$ cat config.mk
export PLATFORM = asap7
export DESIGN_NAME = gesture_uart_reporter
export DESIGN_NICKNAME = d
export VERILOG_FILES = /design/src/rtl/gesture_pkg.sv /design/src/rtl/uart_tx_byte.sv /design/src/rtl/gesture_uart_reporter.sv
export SDC_FILE = /design/constraint.sdc
export NUM_CORES = 1
export LEC_CHECK = 0
export BUFFER_PORTS_ARGS = -buffer_cell BUFx4_ASAP7_75t_R
export CAP_MARGIN = 30
export CORE_ASPECT_RATIO = 1.1
export CORE_MARGIN = 0.75
export CORE_UTILIZATION = 45
export CORNER = TC
export CTS_CLUSTER_DIAMETER = 20
export DETAILED_ROUTE_END_ITERATION = 7
export PLACE_DENSITY_LB_ADDON = 0.05
export SLEW_MARGIN = 25
export SYNTH_ARGS = -nofsm -noshare
export SYNTH_HDL_FRONTEND = slang
export SYNTH_SLANG_ARGS = --single-unit
$ cat constraint.sdc
# times in ps, capacitances in fF
create_clock -name clk -period 750 [get_ports clk]
set_input_delay 225 -clock clk [delete_from_list [all_inputs] [get_ports clk]]
set_output_delay 225 -clock clk [all_outputs]
set_load 5 [all_outputs]
$ cat src/rtl/gesture_pkg.sv
// rtl/gesture_pkg.sv - shared types, constants and packet byte builder for the gesture UART reporter
package gesture_pkg;

  typedef enum logic [1:0] {
    GEST_0 = 2'd0,
    GEST_1 = 2'd1,
    GEST_2 = 2'd2,
    GEST_3 = 2'd3
  } gesture_e;

  typedef logic [7:0] pkt_byte_t;

  localparam pkt_byte_t UART_SYNC_BYTE = 8'hA5;
  localparam int        PKT_BYTES      = 3;

  typedef struct packed {
    logic [3:0] confidence;
    gesture_e   gesture;
  } gesture_event_t;

  typedef enum logic [1:0] {TX_IDLE, TX_START, TX_DATA, TX_STOP} tx_state_e;

  // Byte idx of the 3-byte packet: sync, payload, then sync^payload as a check byte.
  function automatic pkt_byte_t pkt_byte(input gesture_event_t ev, input logic [1:0] idx);
    pkt_byte_t b1;
    b1 = {ev.confidence, 2'b00, ev.gesture};
    case (idx)
      2'd0:    pkt_byte = UART_SYNC_BYTE;
      2'd1:    pkt_byte = b1;
      default: pkt_byte = UART_SYNC_BYTE ^ b1;
    endcase
  endfunction

endpackage

$ cat src/rtl/uart_tx_byte.sv
// rtl/uart_tx_byte.sv - 8N1 byte serializer; a start on the final stop cycle chains the next byte with no gap
module uart_tx_byte
  import gesture_pkg::*;
#(
  parameter int CLKS_PER_BIT = 104
) (
  input  logic       clk,
  input  logic       rst_n,
  input  logic [7:0] data,
  input  logic       start,
  output logic       busy,
  output logic       done,
  output logic       tx
);

  localparam int CW = $clog2(CLKS_PER_BIT);

  tx_state_e     state, state_n;
  logic [CW-1:0] baud_cnt, baud_n;
  logic [2:0]    bit_idx, bit_n;
  logic [7:0]    shreg, sh_n;
  logic          tx_n;
  logic          bit_end;

  assign bit_end = (baud_cnt == CW'(CLKS_PER_BIT - 1));
  assign busy    = (state != TX_IDLE);
  assign done    = (state == TX_STOP) && bit_end;

  always_ff @(posedge clk or negedge rst_n) begin
    if (!rst_n) begin
      state    <= TX_IDLE;
      baud_cnt <= '0;
      bit_idx  <= '0;
      shreg    <= '0;
      tx       <= 1'b1;
    end else begin
      state    <= state_n;
      baud_cnt <= baud_n;
      bit_idx  <= bit_n;
      shreg    <= sh_n;
      tx       <= tx_n;
    end
  end

  always_comb begin
    state_n = state;
    baud_n  = bit_end ? '0 : baud_cnt + 1'b1;
    bit_n   = bit_idx;
    sh_n    = shreg;
    tx_n    = tx;
    case (state)
      TX_IDLE: begin
        baud_n = '0;
        if (start) begin
          state_n = TX_START;
          sh_n    = data;
          tx_n    = 1'b0;
        end
      end
      TX_START: begin
        if (bit_end) begin
          state_n = TX_DATA;
          bit_n   = '0;
          tx_n    = shreg[0];
        end
      end
      TX_DATA: begin
        if (bit_end) begin
          if (bit_idx == 3'd7) begin
            state_n = TX_STOP;
            tx_n    = 1'b1;
          end else begin
            bit_n = bit_idx + 1'b1;
            sh_n  = shreg >> 1;
            tx_n  = shreg[1];
          end
        end
      end
      TX_STOP: begin
        if (bit_end) begin
          if (start) begin
            state_n = TX_START;
            sh_n    = data;
            tx_n    = 1'b0;
          end else begin
            state_n = TX_IDLE;
          end
        end
      end
    endcase
  end

endmodule

$ cat src/rtl/gesture_uart_reporter.sv
// rtl/gesture_uart_reporter.sv - buffers gesture events in a FIFO and reports each as a 3-byte UART packet
module gesture_uart_reporter
  import gesture_pkg::*;
#(
  parameter int CLK_FREQ_HZ = 12000000,
  parameter int BAUD_RATE   = 115200,
  parameter int FIFO_DEPTH  = 4
) (
  input  logic                        clk,
  input  logic                        rst_n,
  input  logic [1:0]                  gesture,
  input  logic                        gesture_valid,
  input  logic [3:0]                  gesture_confidence,
  output logic                        uart_tx,
  output logic                        tx_busy,
  output logic [$clog2(FIFO_DEPTH):0] fifo_count,
  output logic [7:0]                  overflow_count
);

  localparam int CLKS_PER_BIT = CLK_FREQ_HZ / BAUD_RATE;
  localparam int AW           = $clog2(FIFO_DEPTH);

  typedef enum logic {PKT_IDLE, PKT_SEND} pkt_state_e;

  gesture_event_t mem [FIFO_DEPTH];
  logic [AW-1:0]  wr_ptr, rd_ptr;
  logic [AW:0]    count;
  gesture_event_t pkt_ev;
  pkt_state_e     pkt_state, pkt_state_n;
  logic [1:0]     byte_idx, byte_idx_n;
  logic           pop, push;
  logic           tx_start, tx_done, byte_busy;
  pkt_byte_t      tx_data;

  // A pop in the same cycle frees a slot, so a full FIFO still accepts the event.
  assign pop        = (pkt_state == PKT_IDLE) && (count != '0);
  assign push       = gesture_valid && ((count < (AW+1)'(FIFO_DEPTH)) || pop);
  assign fifo_count = count;

  always_ff @(posedge clk) begin
    if (push) mem[wr_ptr] <= gesture_event_t'({gesture_confidence, gesture});
  end

  always_ff @(posedge clk or negedge rst_n) begin
    if (!rst_n) begin
      wr_ptr         <= '0;
      rd_ptr         <= '0;
      count          <= '0;
      overflow_count <= '0;
      pkt_ev         <= '0;
      tx_busy        <= 1'b0;
    end else begin
      if (push) wr_ptr <= wr_ptr + 1'b1;
      if (pop) begin
        rd_ptr <= rd_ptr + 1'b1;
        pkt_ev <= mem[rd_ptr];
      end
      if (push && !pop)      count <= count + 1'b1;
      else if (pop && !push) count <= count - 1'b1;
      if (gesture_valid && !push && (overflow_count != 8'hFF))
        overflow_count <= overflow_count + 1'b1;
      tx_busy <= byte_busy || (pkt_state != PKT_IDLE) || (count != '0);
    end
  end

  always_ff @(posedge clk or negedge rst_n) begin
    if (!rst_n) begin
      pkt_state <= PKT_IDLE;
      byte_idx  <= '0;
    end else begin
      pkt_state <= pkt_state_n;
      byte_idx  <= byte_idx_n;
    end
  end

  // The byte serializer is started combinationally so the start bit lands on the pop edge.
  always_comb begin
    pkt_state_n = pkt_state;
    byte_idx_n  = byte_idx;
    tx_start    = 1'b0;
    tx_data     = UART_SYNC_BYTE;
    case (pkt_state)
      PKT_IDLE: begin
        if (pop) begin
          pkt_state_n = PKT_SEND;
          byte_idx_n  = '0;
          tx_start    = 1'b1;
        end
      end
      PKT_SEND: begin
        if (tx_done) begin
          if (byte_idx < 2'(PKT_BYTES - 1)) begin
            byte_idx_n = byte_idx + 1'b1;
            tx_start   = 1'b1;
            tx_data    = pkt_byte(pkt_ev, byte_idx + 1'b1);
          end else begin
            pkt_state_n = PKT_IDLE;
          end
        end
      end
      default: pkt_state_n = PKT_IDLE;
    endcase
  end

  uart_tx_byte #(
    .CLKS_PER_BIT(CLKS_PER_BIT)
  ) u_tx (
    .clk  (clk),
    .rst_n(rst_n),
    .data (tx_data),
    .start(tx_start),
    .busy (byte_busy),
    .done (tx_done),
    .tx   (uart_tx)
  );

endmodule

Word level (Yosys, flattened, before mapping) --
Memories as Yosys holds them, arrays and structs flattened. A register that Yosys moved wholly into a read port is not among the register bits. Index checks and enable logic that the tools add are counted.
Word-level totals: bits in registers 40, RAM bits 24, input port bits 9, word-level logic and storage cells 108, memories 1
Memories:
- mem | words 4, bits a word 6, read ports 1, clocked after Yosys merged registers in 1, write ports 1, RTL line gesture_uart_reporter.sv:25 | gesture_event_t mem [FIFO_DEPTH];
Operators by class: add/subtract/negate cells 8, magnitude comparators 2, eq/ne operators 16, multiplexer cells 42, bitwise gates (word level) 2, reductions and logical operators 25
Operator list (count):
- 2-to-1 mux 8 bit | 7
- case mux 8 bit (3 select lines) | 1
- 2-to-1 mux 2 bit | 8
- case mux 8 bit (2 select lines) | 1
- 2-to-1 mux 3 bit | 5
- 2-to-1 mux 7 bit | 2
- 2-to-1 mux 1 bit | 12
- != test 2 x 1 -> 1 bit, second input constant | 6
- adder 8 x 1 -> 8 bit, second input constant | 1
- != test 8 bit, second input constant | 1
- case mux 2 bit (4 select lines) | 1
- AND reduction 4 bit | 2
- adder 7 x 1 -> 7 bit, second input constant | 1
- equality test 7 bit, second input constant | 1
- logical AND 1 bit | 7
- adder 2 x 1 -> 2 bit, second input constant | 3
- adder 3 x 1 -> 3 bit, second input constant | 2
- != test 2 bit, second input constant | 3
- case mux 3 bit (2 select lines) | 1
- AND reduction 3 bit | 2
- nonzero test 2 bit | 3
- nonzero test 3 bit | 2
- AND reduction 5 bit | 1
- equality test 2 x 1 -> 1 bit, second input constant | 2
- 13 further kinds | 20

Longest topological paths before layout --
Gate-level depths: netlist (run 1).
depth after elaboration 9, depth in mapped cells 8, depth with buffers taken out 6

By module --
A second synthesis (run 1) with hierarchy kept.
Unflattened totals: cell total of the unflattened synthesis 388, area, all modules 53.625 µm²
Modules (own cells, without submodules):
- gesture_uart_reporter | times used 1, cells an instance 261, area each 35.269 µm²
- uart_tx_byte | times used 1, cells an instance 127, area each 18.356 µm²

Worst setup path before layout (run 1) --
Ideal clock, no wire load.
path type input to register, from input port gesture_valid, to register count[1], in the netlist fifo_count[1], setup time 19.3 ps, arrival 406.0 ps, data required time 730.7 ps, slack 324.7 ps, stages 7, buffers on the path 2, cells stage by stage BUFx2 -> OAI21x1 -> AO21x1 -> BUFx2 -> FAx1 -> NAND2x1 -> OA21x2
Between the ends: longest elaborated chain between the ends 4, elaborated cells on any way between the ends 6
Ends and longest elaborated chain:
- from (decl) | RTL line gesture_uart_reporter.sv:12 | input logic gesture_valid,
- logical AND 1 bit (*) | RTL line gesture_uart_reporter.sv:37 | assign push = gesture_valid && ((count < (AW+1)'(FIFO_DEPTH)) || pop);
- zero test 1 bit | RTL line gesture_uart_reporter.sv:59 | else if (pop && !push) count <= count - 1'b1;
- logical AND 1 bit | RTL line gesture_uart_reporter.sv:59
- nonzero test 2 bit (no source line)
- to (signal assigned) | RTL line gesture_uart_reporter.sv:58 | if (push && !pop) count <= count + 1'b1;
- to (signal assigned) | RTL line gesture_uart_reporter.sv:59
- to (decl) | RTL line gesture_uart_reporter.sv:27 | logic [AW:0] count;
Mark *: on every way between the ends. The rest lies on a longest branch, timed or not. A chain may end at the register's enable or synchronous reset.

Final worst setup path (run 1) --
from register count[2], in the netlist fifo_count[2], to output port fifo_count[2]
RTL lines:
- to (decl) | RTL line gesture_uart_reporter.sv:16 | output logic [$clog2(FIFO_DEPTH):0] fifo_count,
No word-level cell between the ends.

==> results.ini, run 1 <==
[global_route]
grt_pass1_wl_mm = 1.42
grt-ovfl-total = 0
grtUsagem4_pct = 2.33
grt_pass1_vias = 3062
grt_max_degree = 47
grt_use_m2_pct = 16.9
grt_usage_pct = 7.39
busiest_layer = M2
m3_usage_pct = 14.8

[timing]
tightest_slew_ps = 173
finalHoldViolations = 0
fin_crit_ps = 434
drv_slew = 0
fin_ws_ps = 316
timing.fmax_mhz = 2310
fin_setup_tns_ps = 0
rsz0062_at_grt = false
finClkSkew_ps = 4.43
period_share_pct = 57.8
slew_headroom_pct = 46.0
setup_violations = 0
whs_ps = 56.7

[critical_path]
crit_path_start_kind = flip-flop
r2r_end = u_tx.shreg[2]
critical_path.startpoint = fifo_count[2]
crit_chain = INVx1, BUFx4
cp_max_fo = 8
cp.arrival_ps = 209
slowest_stage = DFFASRHQNx1
required_ps = 525
cp-end-kind = output pin
cpPeakStageDelay_ps = 93
reg2reg_from = u_tx.state[0]
r2r_setup_slack_ps = 377
reg2reg_depth = 5
worstSetupPathType = reg -> out
critPathCapture = fifo_count[2]

[final_layout]
insertedDiodeCount = 0
drive_above_1_share_pct = 25.1
final_util_pct = 51.7
layout.nets = 428
syn_to_final_growth_pct = 12.9
final_area_um2 = 58.4
stdcell_count = 504

[power_and_ir_drop]
p_seq_share_pct = 45.1
p_leak_nw = 41.9
p_int_mw = 0.257
max-vdd-ir-drop_v = 0.00294
switching_share_pct = 36.1
power_density_nw_per_um2 = 6880
finalPower_mw = 0.402
power.switching_mw = 0.145
power_frac_comb_pct = 37.3
clkPwrFrac_pct = 17.6

[logic_synthesis]
synth_cells = 358
synthXorXnorAreaFrac_pct = 4.96
synth-async-reset-ratio_pct = 65.7
synth-simple-area-share_pct = 21.8
synthDistinctLibCells = 35
ys_seq_area_share_pct = 47.3
syn-cell-area_um2 = 51.7
yosys_most_used_dff = DFFASRHQNx1
post_synth_fa_ha_maj_area_fraction_pct = 0.395
avgSynthCellArea_um2 = 0.144
synth-compound-area-share_pct = 19.4
ys_warn_count = 1
synth_comb_area_leader = simple AND/OR/NAND/NOR gates
ys_ff_latch = 70

[clock_network]
cts_hold_buf = 0
tritoncts.num_buffers = 9
cts_root_buffer = BUFx4
cts-resized-gates = 0
clock_path_buffers = 2
htree_levels = 3
clkLatencyLatePin_ps = 62
cts.clk_slew.worst_paths_ps = 24
clock-sinks = 70
cts_tree = done
cts_setup_buffers = 0

[floorplanning]
fp-row-count = 41
io_pins = 22
dieArea_um2 = 149
chipWidth_um = 11.7
core_um2 = 113
die_y_um = 12.7
initial_core_util_pct = 45.8

[detailed_routing]
ant_nets = 0
dr.pass1.iters = 2
wl_per_cell_um = 1.67
drt-vias-per-instance = 6.40
drtIter0Drc = 65
vias = 3228
drc = 0
totalWireLength_um = 842

[place]
port-buffer-count = 21
place_area_um2 = 56.9
place.gp.congestion = 0.516
dp.cells = 489
pre_cts_slack_ps = 327
dp_hpwl_um = 597

[run]
maxCapViolations = 0

[worst_hold_path]
hp-class = reg -> reg

[outcome]
status = complete, no violations

==> worst max-delay path: cells and delay by family (launching register included) <==
kind                   cells  cell delay, ps
DFF                        1              93
buffers and inverters      2              53
==> worst min path at each step <==
stage / start / end / slack [ps] / depth (start not counted)
CTS: u_tx.shreg[4] / u_tx.shreg[4] / 57 / 1
global route: pkt_ev[5] / pkt_ev[5] / 60 / 1
floorplan: u_tx.shreg[6] / u_tx.shreg[6] / 54 / 1
global placement: u_tx.shreg[4] / u_tx.shreg[4] / 58 / 1
finish: u_tx.shreg[4] / u_tx.shreg[4] / 57 / 1
detailed placement: u_tx.shreg[4] / u_tx.shreg[4] / 58 / 1
==> metal layers <==
layer	wire length (um)	vias to the layer above	share of wire (%)
M7	0	-	0
M6	0	0	0
M5	19	0	2.3
M4	40	33	4.8
M3	419	100	50
M2	363	1815	43
M1	-	1280	-
==> power groups by stage <==
stage	Clock [mW]	Sequential, mW	Combinational [mW]
after detailed placement	0	0.185	0.150
final	0.0706	0.181	0.150
after global placement	0	0.184	0.149
after global routing	0.0758	0.184	0.158
after CTS	0.0726	0.181	0.150
after floorplan	0	0.174	0.136
==> layout make-up <==
cell class | count | area (um2)
multi-input cells | 229 | 24.1
well taps | 82 | 2.39
flip-flops and latches | 70 | 24.4
clock buffers | 13 | 1.41
repair buffers | 21 | 2.14
fillers | 617 | 54.6
clock inverters | 2 | 0.117
tie cells | 46 | 2.01
inverters | 41 | 1.79
==> state kept, by name, indices dropped and copies added, names as in the netlist <==
register and flops:
u_tx.shreg 8, u_tx.tx 1, rd_ptr 2, overflow_count 8, tx_busy 1, u_tx.baud_cnt 7, u_tx.state 2, mem 24
byte_idx 2, wr_ptr 2, pkt_state 1, pkt_ev 6, u_tx.bit_idx 3, fifo_count 3
==> cells in the final DEF, fill, tap and decap left out, types with 2 or more instances in the layout <==
cell	n
DFFHQNx1	24
OAI21x1	8
OR5x1	2
OA21x2	21
TIEHIx1	46
OA211x2	12
NAND2x1	36
AOI21x1	8
OR4x2	2
OR3x1	20
AO32x1	5
XNOR2x2	12
NOR2x1	19
INVx1	42
AO21x1	27
DFFASRHQNx1	46
XOR2x2	4
AND4x1	3
AND2x2	13
BUFx4	31
AOI22x1	4
OR4x1	4
NAND2x2	2
NOR3x1	2
AND3x1	12
AO221x1	5
OR2x2	2
==> synthesized netlist by cell type, drive strengths merged (13+ instances only) <==
| cell | number | area, um2 |
|---|---|---|
| DFFASRHQN | 46 | 17.4 |
| INV | 41 | 1.79 |
| NAND2 | 38 | 3.44 |
| AO21 | 27 | 2.36 |
| DFFHQN | 24 | 7.00 |
| OA21 | 21 | 2.14 |
| OR3 | 20 | 1.75 |
| NOR2 | 19 | 1.66 |
| BUF | 17 | 1.34 |
| AND2 | 13 | 1.14 |
==> cells by family (layout without fill, tap and decap cells) <==
kind of cell,after synthesis,in the layout
other cells,1,46
fa+ha+maj,1,1
xor+xnor,16,16
simple gates,120,120
buf+inv,58,77
compound gates,92,92
flops,70,70
Note: power is estimated with default switching activity, not from simulation.
==> inputs of run 2 (changes only) <==
Clock period 750 ps to 424 ps, I/O delays scaled along.
==> results.ini, run 2 (synthesis gave the netlist of run 1 again) <==
[outcome]
status = complete, no violations

[final_layout]
reg_top3 = mem (24), overflow_count (8), u_tx.shreg (8)
final_area_um2 = 58.7  ; +0.45%
drive_above_1_share_pct = 25.8  ; +0.70 points
largest_register = mem
final_util_pct = 51.9  ; +0.23 points
layout.nets = 431  ; +0.70%
insertedDiodeCount = 0  ; unchanged
final_cell_mix = 46 x DFFASRHQNx1, 46 x TIEHIx1, 42 x INVx1
largest_reg_flops = 24  ; unchanged
syn_to_final_growth_pct = 13.5

[detailed_routing]
drt-vias-per-instance = 6.35  ; -0.91%
totalWireLength_um = 846  ; +0.48%
drtIter0Drc = 89  ; +37%
drc = 0  ; unchanged
wl_per_cell_um = 1.67  ; -0.32%
dr.pass1.iters = 2  ; unchanged
ant_nets = 0  ; unchanged
vias = 3224  ; -0.12%

[critical_path]
worstSetupPathType = reg -> out
cp_max_fo = 8  ; unchanged
cp.arrival_ps = 208  ; about the same
required_ps = 297  ; -228 ps
cp-end-kind = output pin
reg2reg_from = u_tx.baud_cnt[0]
crit_path_start_kind = flip-flop
critical_path.startpoint = fifo_count[2]

[timing]
setup_violations = 0  ; unchanged
fin_ws_ps = 89.1  ; -227 ps
timing.fmax_mhz = 2990
period_share_pct = 79.0
drv_slew = 0  ; unchanged
fin_setup_tns_ps = 0  ; unchanged
slew_headroom_pct = 46.3  ; +0.30 points
finClkSkew_ps = 3.98  ; -0.453 ps
rsz0062_at_grt = false
finalHoldViolations = 0  ; unchanged
tightest_slew_ps = 172  ; -0.952 ps
fin_crit_ps = 335

[floorplanning]
initial_core_util_pct = 45.8  ; unchanged
die_y_um = 12.7  ; unchanged
dieArea_um2 = 149  ; unchanged
core_um2 = 113  ; unchanged
fp-row-count = 41  ; unchanged
chipWidth_um = 11.7  ; unchanged
io_pins = 22  ; unchanged

[power_and_ir_drop]
power_density_nw_per_um2 = 12100  ; +76%
p_leak_nw = 42.2  ; +0.85%
max-vdd-ir-drop_v = 0.00469  ; +60%
finalPower_mw = 0.712  ; +77%

[place]
dp_hpwl_um = 606  ; +1.6%
place.gp.congestion = 0.539  ; +4.5%
port-buffer-count = 21  ; unchanged
place_area_um2 = 57.1  ; +0.46%
pre_cts_slack_ps = 92.1  ; -235 ps

[clock_network]
clock_path_buffers = 2  ; unchanged
cts_hold_buf = 0  ; unchanged
cts_tree = done
clkLatencyLatePin_ps = 62  ; about the same
cts.clk_slew.worst_paths_ps = 20  ; -4 ps
cts_setup_buffers = 0  ; unchanged
cts-resized-gates = 0  ; unchanged
clock-sinks = 70  ; unchanged
htree_levels = 3  ; unchanged
cts_root_buffer = BUFx4
tritoncts.num_buffers = 9  ; unchanged

[worst_hold_path]
hp-class = reg -> reg
min-delay-start = overflow_count[7]

[global_route]
grt-ovfl-total = 0  ; unchanged
grt_pass1_vias = 2921  ; -4.6%
busiest_layer = M2
grtUsagem4_pct = 1.95  ; -0.38 points
grt_pass1_wl_mm = 1.42  ; unchanged
grt_use_m2_pct = 17.8  ; +0.91 points
grt_usage_pct = 7.36  ; -0.028 points
m3_usage_pct = 14.3  ; -0.53 points
grt_max_degree = 47  ; unchanged

[run]
maxCapViolations = 0  ; unchanged

[run 2: cell count changes in the layout (fill, tap and decap cells not counted)]
cell / previous run / this run
BUFx10: 1 / 0
BUFx2: 1 / 2
BUFx3: 0 / 3
BUFx4: 31 / 30
BUFx4f: 1 / 3
[run 2: layout make-up]
type | instances | area, um2
clock inverter | 2 | 0.117
tap | 82 | 2.39
sequential | 70 | 24.4
inverter | 41 | 1.79
fill | 586 | 54.3
multi-input combinational | 229 | 24.1
tie | 46 | 2.01
clock buffer | 14 | 1.41
timing repair buffer | 24 | 2.41
[run 2: critical path, cell delays in order, from the launching register on]
cell and delay (ps):
DFFASRHQNx1 93, INVx1 21, BUFx4 33
[run 2: power by group]
group / internal (mW) / leakage, nW / switching (mW) / total, mW
clock: 0.0569 / 1.72 / 0.0656 / 0.123
sequential: 0.258 / 13.3 / 0.0563 / 0.315
combinational: 0.138 / 27.2 / 0.136 / 0.274
total: 0.454 / 42.2 / 0.258 / 0.712
[run 2: worst paths after layout]
| kind | end | slack (ps) | cells after the start |
|---|---|---|---|
| worst min register to register | overflow_count[7] | 59 | 1 |
| worst max-delay path | fifo_count[2] | 89 | 2 |
| min in group asynchronous | u_tx.shreg[3] | 83 | 1 |
| worst min-delay path | overflow_count[7] | 59 | 1 |
| max in group asynchronous | u_tx.tx | 285 | 1 |
| worst max register to register | u_tx.shreg[2] | 89 | 5 |
[run 2: layer usage]
| metal | routed length, um | up-vias |
|---|---|---|
| M1 | - | 1287 |
| M2 | 364 | 1823 |
| M3 | 427 | 90 |
| M4 | 34 | 24 |
| M5 | 19 | 0 |
| M6 | 0 | 0 |
| M7 | 0 | - |
[run 2: stage by stage]
step | hold slack, ps | instances
2_1_floorplan | 54.0 | 403
6_report | 58.7 | 508
3_5_place_dp | 59.2 | 492
4_1_cts | 59.0 | 508
5_1_grt | 60.3 | 508
3_3_place_gp | 58.5 | 492
==> inputs of run 3 (changes only) <==
Clock period 424 ps to 290 ps, I/O delays scaled along.
==> results.ini, run 3 (synthesis gave the netlist of run 1 again) <==
[outcome]
status = complete, no violations

[detailed_routing]
totalWireLength_um = 879  ; +3.9%
ant_nets = 0  ; unchanged
vias = 3356  ; +4.1%
drtIter0Drc = 72  ; -19%
drc = 0  ; unchanged
drt-vias-per-instance = 6.26  ; -1.3%
wl_per_cell_um = 1.64  ; -1.5%
dr.pass1.iters = 3  ; +1

[worst_hold_path]
hp-class = in -> async

[final_layout]
largest_reg_flops = 24  ; unchanged
final_cell_mix = 46 x DFFASRHQNx1, 46 x TIEHIx1, 40 x INVx1
insertedDiodeCount = 0  ; unchanged
syn_to_final_growth_pct = 20.1
largest_register = mem
reg_top3 = mem (24), overflow_count (8), u_tx.shreg (8)
layout.nets = 459  ; +6.5%
drive_above_1_share_pct = 31.1  ; +5.2 points
final_area_um2 = 62.1  ; +5.9%

[critical_path]
reg2reg_depth = 5  ; unchanged
cp_max_fo = 7  ; -1
cpPeakStageDelay_ps = 64  ; -29 ps
slowest_stage = DFFASRHQNx1
critPathTopFamily = buffers and inverters
crit_buf_inv = 3  ; +1
r2r_end = u_tx.bit_idx[1]
r2r_setup_slack_ps = 13  ; -77 ps
crit_path_start_kind = flip-flop
cp-end-kind = output pin
required_ps = 203  ; -94 ps
reg2reg_from = u_tx.baud_cnt[1]
worstSetupPathType = reg -> out
cp.arrival_ps = 194  ; -14 ps
crit_chain = BUFx3, INVx1, BUFx4f

[place]
place.gp.congestion = 0.537  ; -0.32%
dp_hpwl_um = 638  ; +5.2%
port-buffer-count = 21  ; unchanged
place_area_um2 = 59.0  ; +3.2%

[global_route]
grt_pass1_wl_mm = 1.45  ; +2.5%
grt_max_degree = 47  ; unchanged
grt-ovfl-total = 0  ; unchanged
grt_usage_pct = 7.67  ; +0.31 points
grt_pass1_vias = 3075  ; +5.3%

[floorplanning]
chipWidth_um = 11.7  ; unchanged
io_pins = 22  ; unchanged
dieArea_um2 = 149  ; unchanged
die_y_um = 12.7  ; unchanged
core_um2 = 113  ; unchanged
fp-row-count = 41  ; unchanged
initial_core_util_pct = 45.8  ; unchanged

[timing]
finClkSkew_ps = 4.16  ; +0.188 ps
tightest_slew_ps = 119  ; -53.2 ps
slew_headroom_pct = 62.9  ; +17 points
finalHoldViolations = 0  ; unchanged
period_share_pct = 96.8
whs_ps = 40.6  ; -18.1 ps
fin_crit_ps = 281
fin_setup_tns_ps = 0  ; unchanged
drv_slew = 0  ; unchanged
setup_violations = 0  ; unchanged
timing.fmax_mhz = 3560

[power_and_ir_drop]
p_leak_nw = 48.6  ; +15%
power_frac_comb_pct = 39.1  ; +0.5 points
power_density_nw_per_um2 = 18800  ; +55%
clkPwrFrac_pct = 22.9  ; +5.7 points
p_int_mw = 0.772  ; +70%
power.switching_mw = 0.398  ; +54%
p_seq_share_pct = 38.0  ; -6.2 points
max-vdd-ir-drop_v = 0.00790  ; +68%
switching_share_pct = 34.0  ; -2.2 points

[clock_network]
clock_path_buffers = 2  ; unchanged
tritoncts.num_buffers = 9  ; unchanged
htree_levels = 3  ; unchanged
cts_tree = done
clkLatencyLatePin_ps = 64  ; +2 ps
cts.clk_slew.worst_paths_ps = 24  ; +3 ps
cts_root_buffer = BUFx4
clock-sinks = 70  ; unchanged

[run]
maxCapViolations = 0  ; unchanged

-- run 3: cell types whose count changed in the layout (fill, tap and decap cells not counted), sizes merged --
cell	delta
BUF	+28
-- run 3: power by group through the flow --
stage          clock [mW]  sequential (mW)  combinational (mW)
2_1_floorplan           0            0.449               0.353
3_3_place_gp            0            0.455               0.447
3_5_place_dp            0            0.455               0.448
4_1_cts             0.272            0.445               0.455
5_1_grt             0.281            0.450               0.481
6_report            0.268            0.444               0.458
-- run 3: through the flow --
step | power [mW] | worst slack (ps) | utilization, % | cells
detailed placement | 0.904 | 6.89 | 52.2 | 513
global route | 1.21 | -0.609 | 55.0 | 536
global placement | 0.902 | 8.05 | 52.2 | 513
finish | 1.17 | 9.22 | 55.0 | 536
CTS | 1.17 | 1.83 | 54.5 | 531
floorplan | 0.801 | 0.000333 | - | 403
-- run 3: how the worst max path moves through the flow --
| stage | cells past startpoint | start | endpoint |
|---|---|---|---|
| after floorplan | 6 | u_tx.baud_cnt[0] | u_tx.shreg[7] |
| after global placement | 5 | u_tx.baud_cnt[2] | u_tx.bit_idx[1] |
| after detailed placement | 5 | u_tx.baud_cnt[2] | u_tx.bit_idx[1] |
| after CTS | 3 | fifo_count[2] | fifo_count[2] |
| after global routing | 7 | fifo_count[2] | fifo_count[1] |
| final | 3 | fifo_count[2] | fifo_count[2] |
-- run 3: repair_timing --
action / CTS / global route
hold buffers: 0 / 0
setup buffers: 2 / 6
endpoints found under the setup margin: 2 / 9
resized for setup: 0 / 4
-- run 3: cell type report --
cell class,count,area (um2)
repair buffers,52,4.88
clock inverters,2,0.146
inverters,41,1.81
flip-flops and latches,70,24.4
fillers,609,50.9
clock buffers,14,2.32
multi-input cells,229,24.1
well taps,82,2.39
tie cells,46,2.01
-- run 3: per-layer routing --
layer / GRT usage, % / up-vias / wire, um
M7: 0 / - / 0
M3: 14.9 / 93 / 446
M5: 2.98 / 0 / 23
M6: 0 / 0 / 0
M1: - / 1343 / -
M4: 1.81 / 26 / 34
M2: 18.0 / 1894 / 374
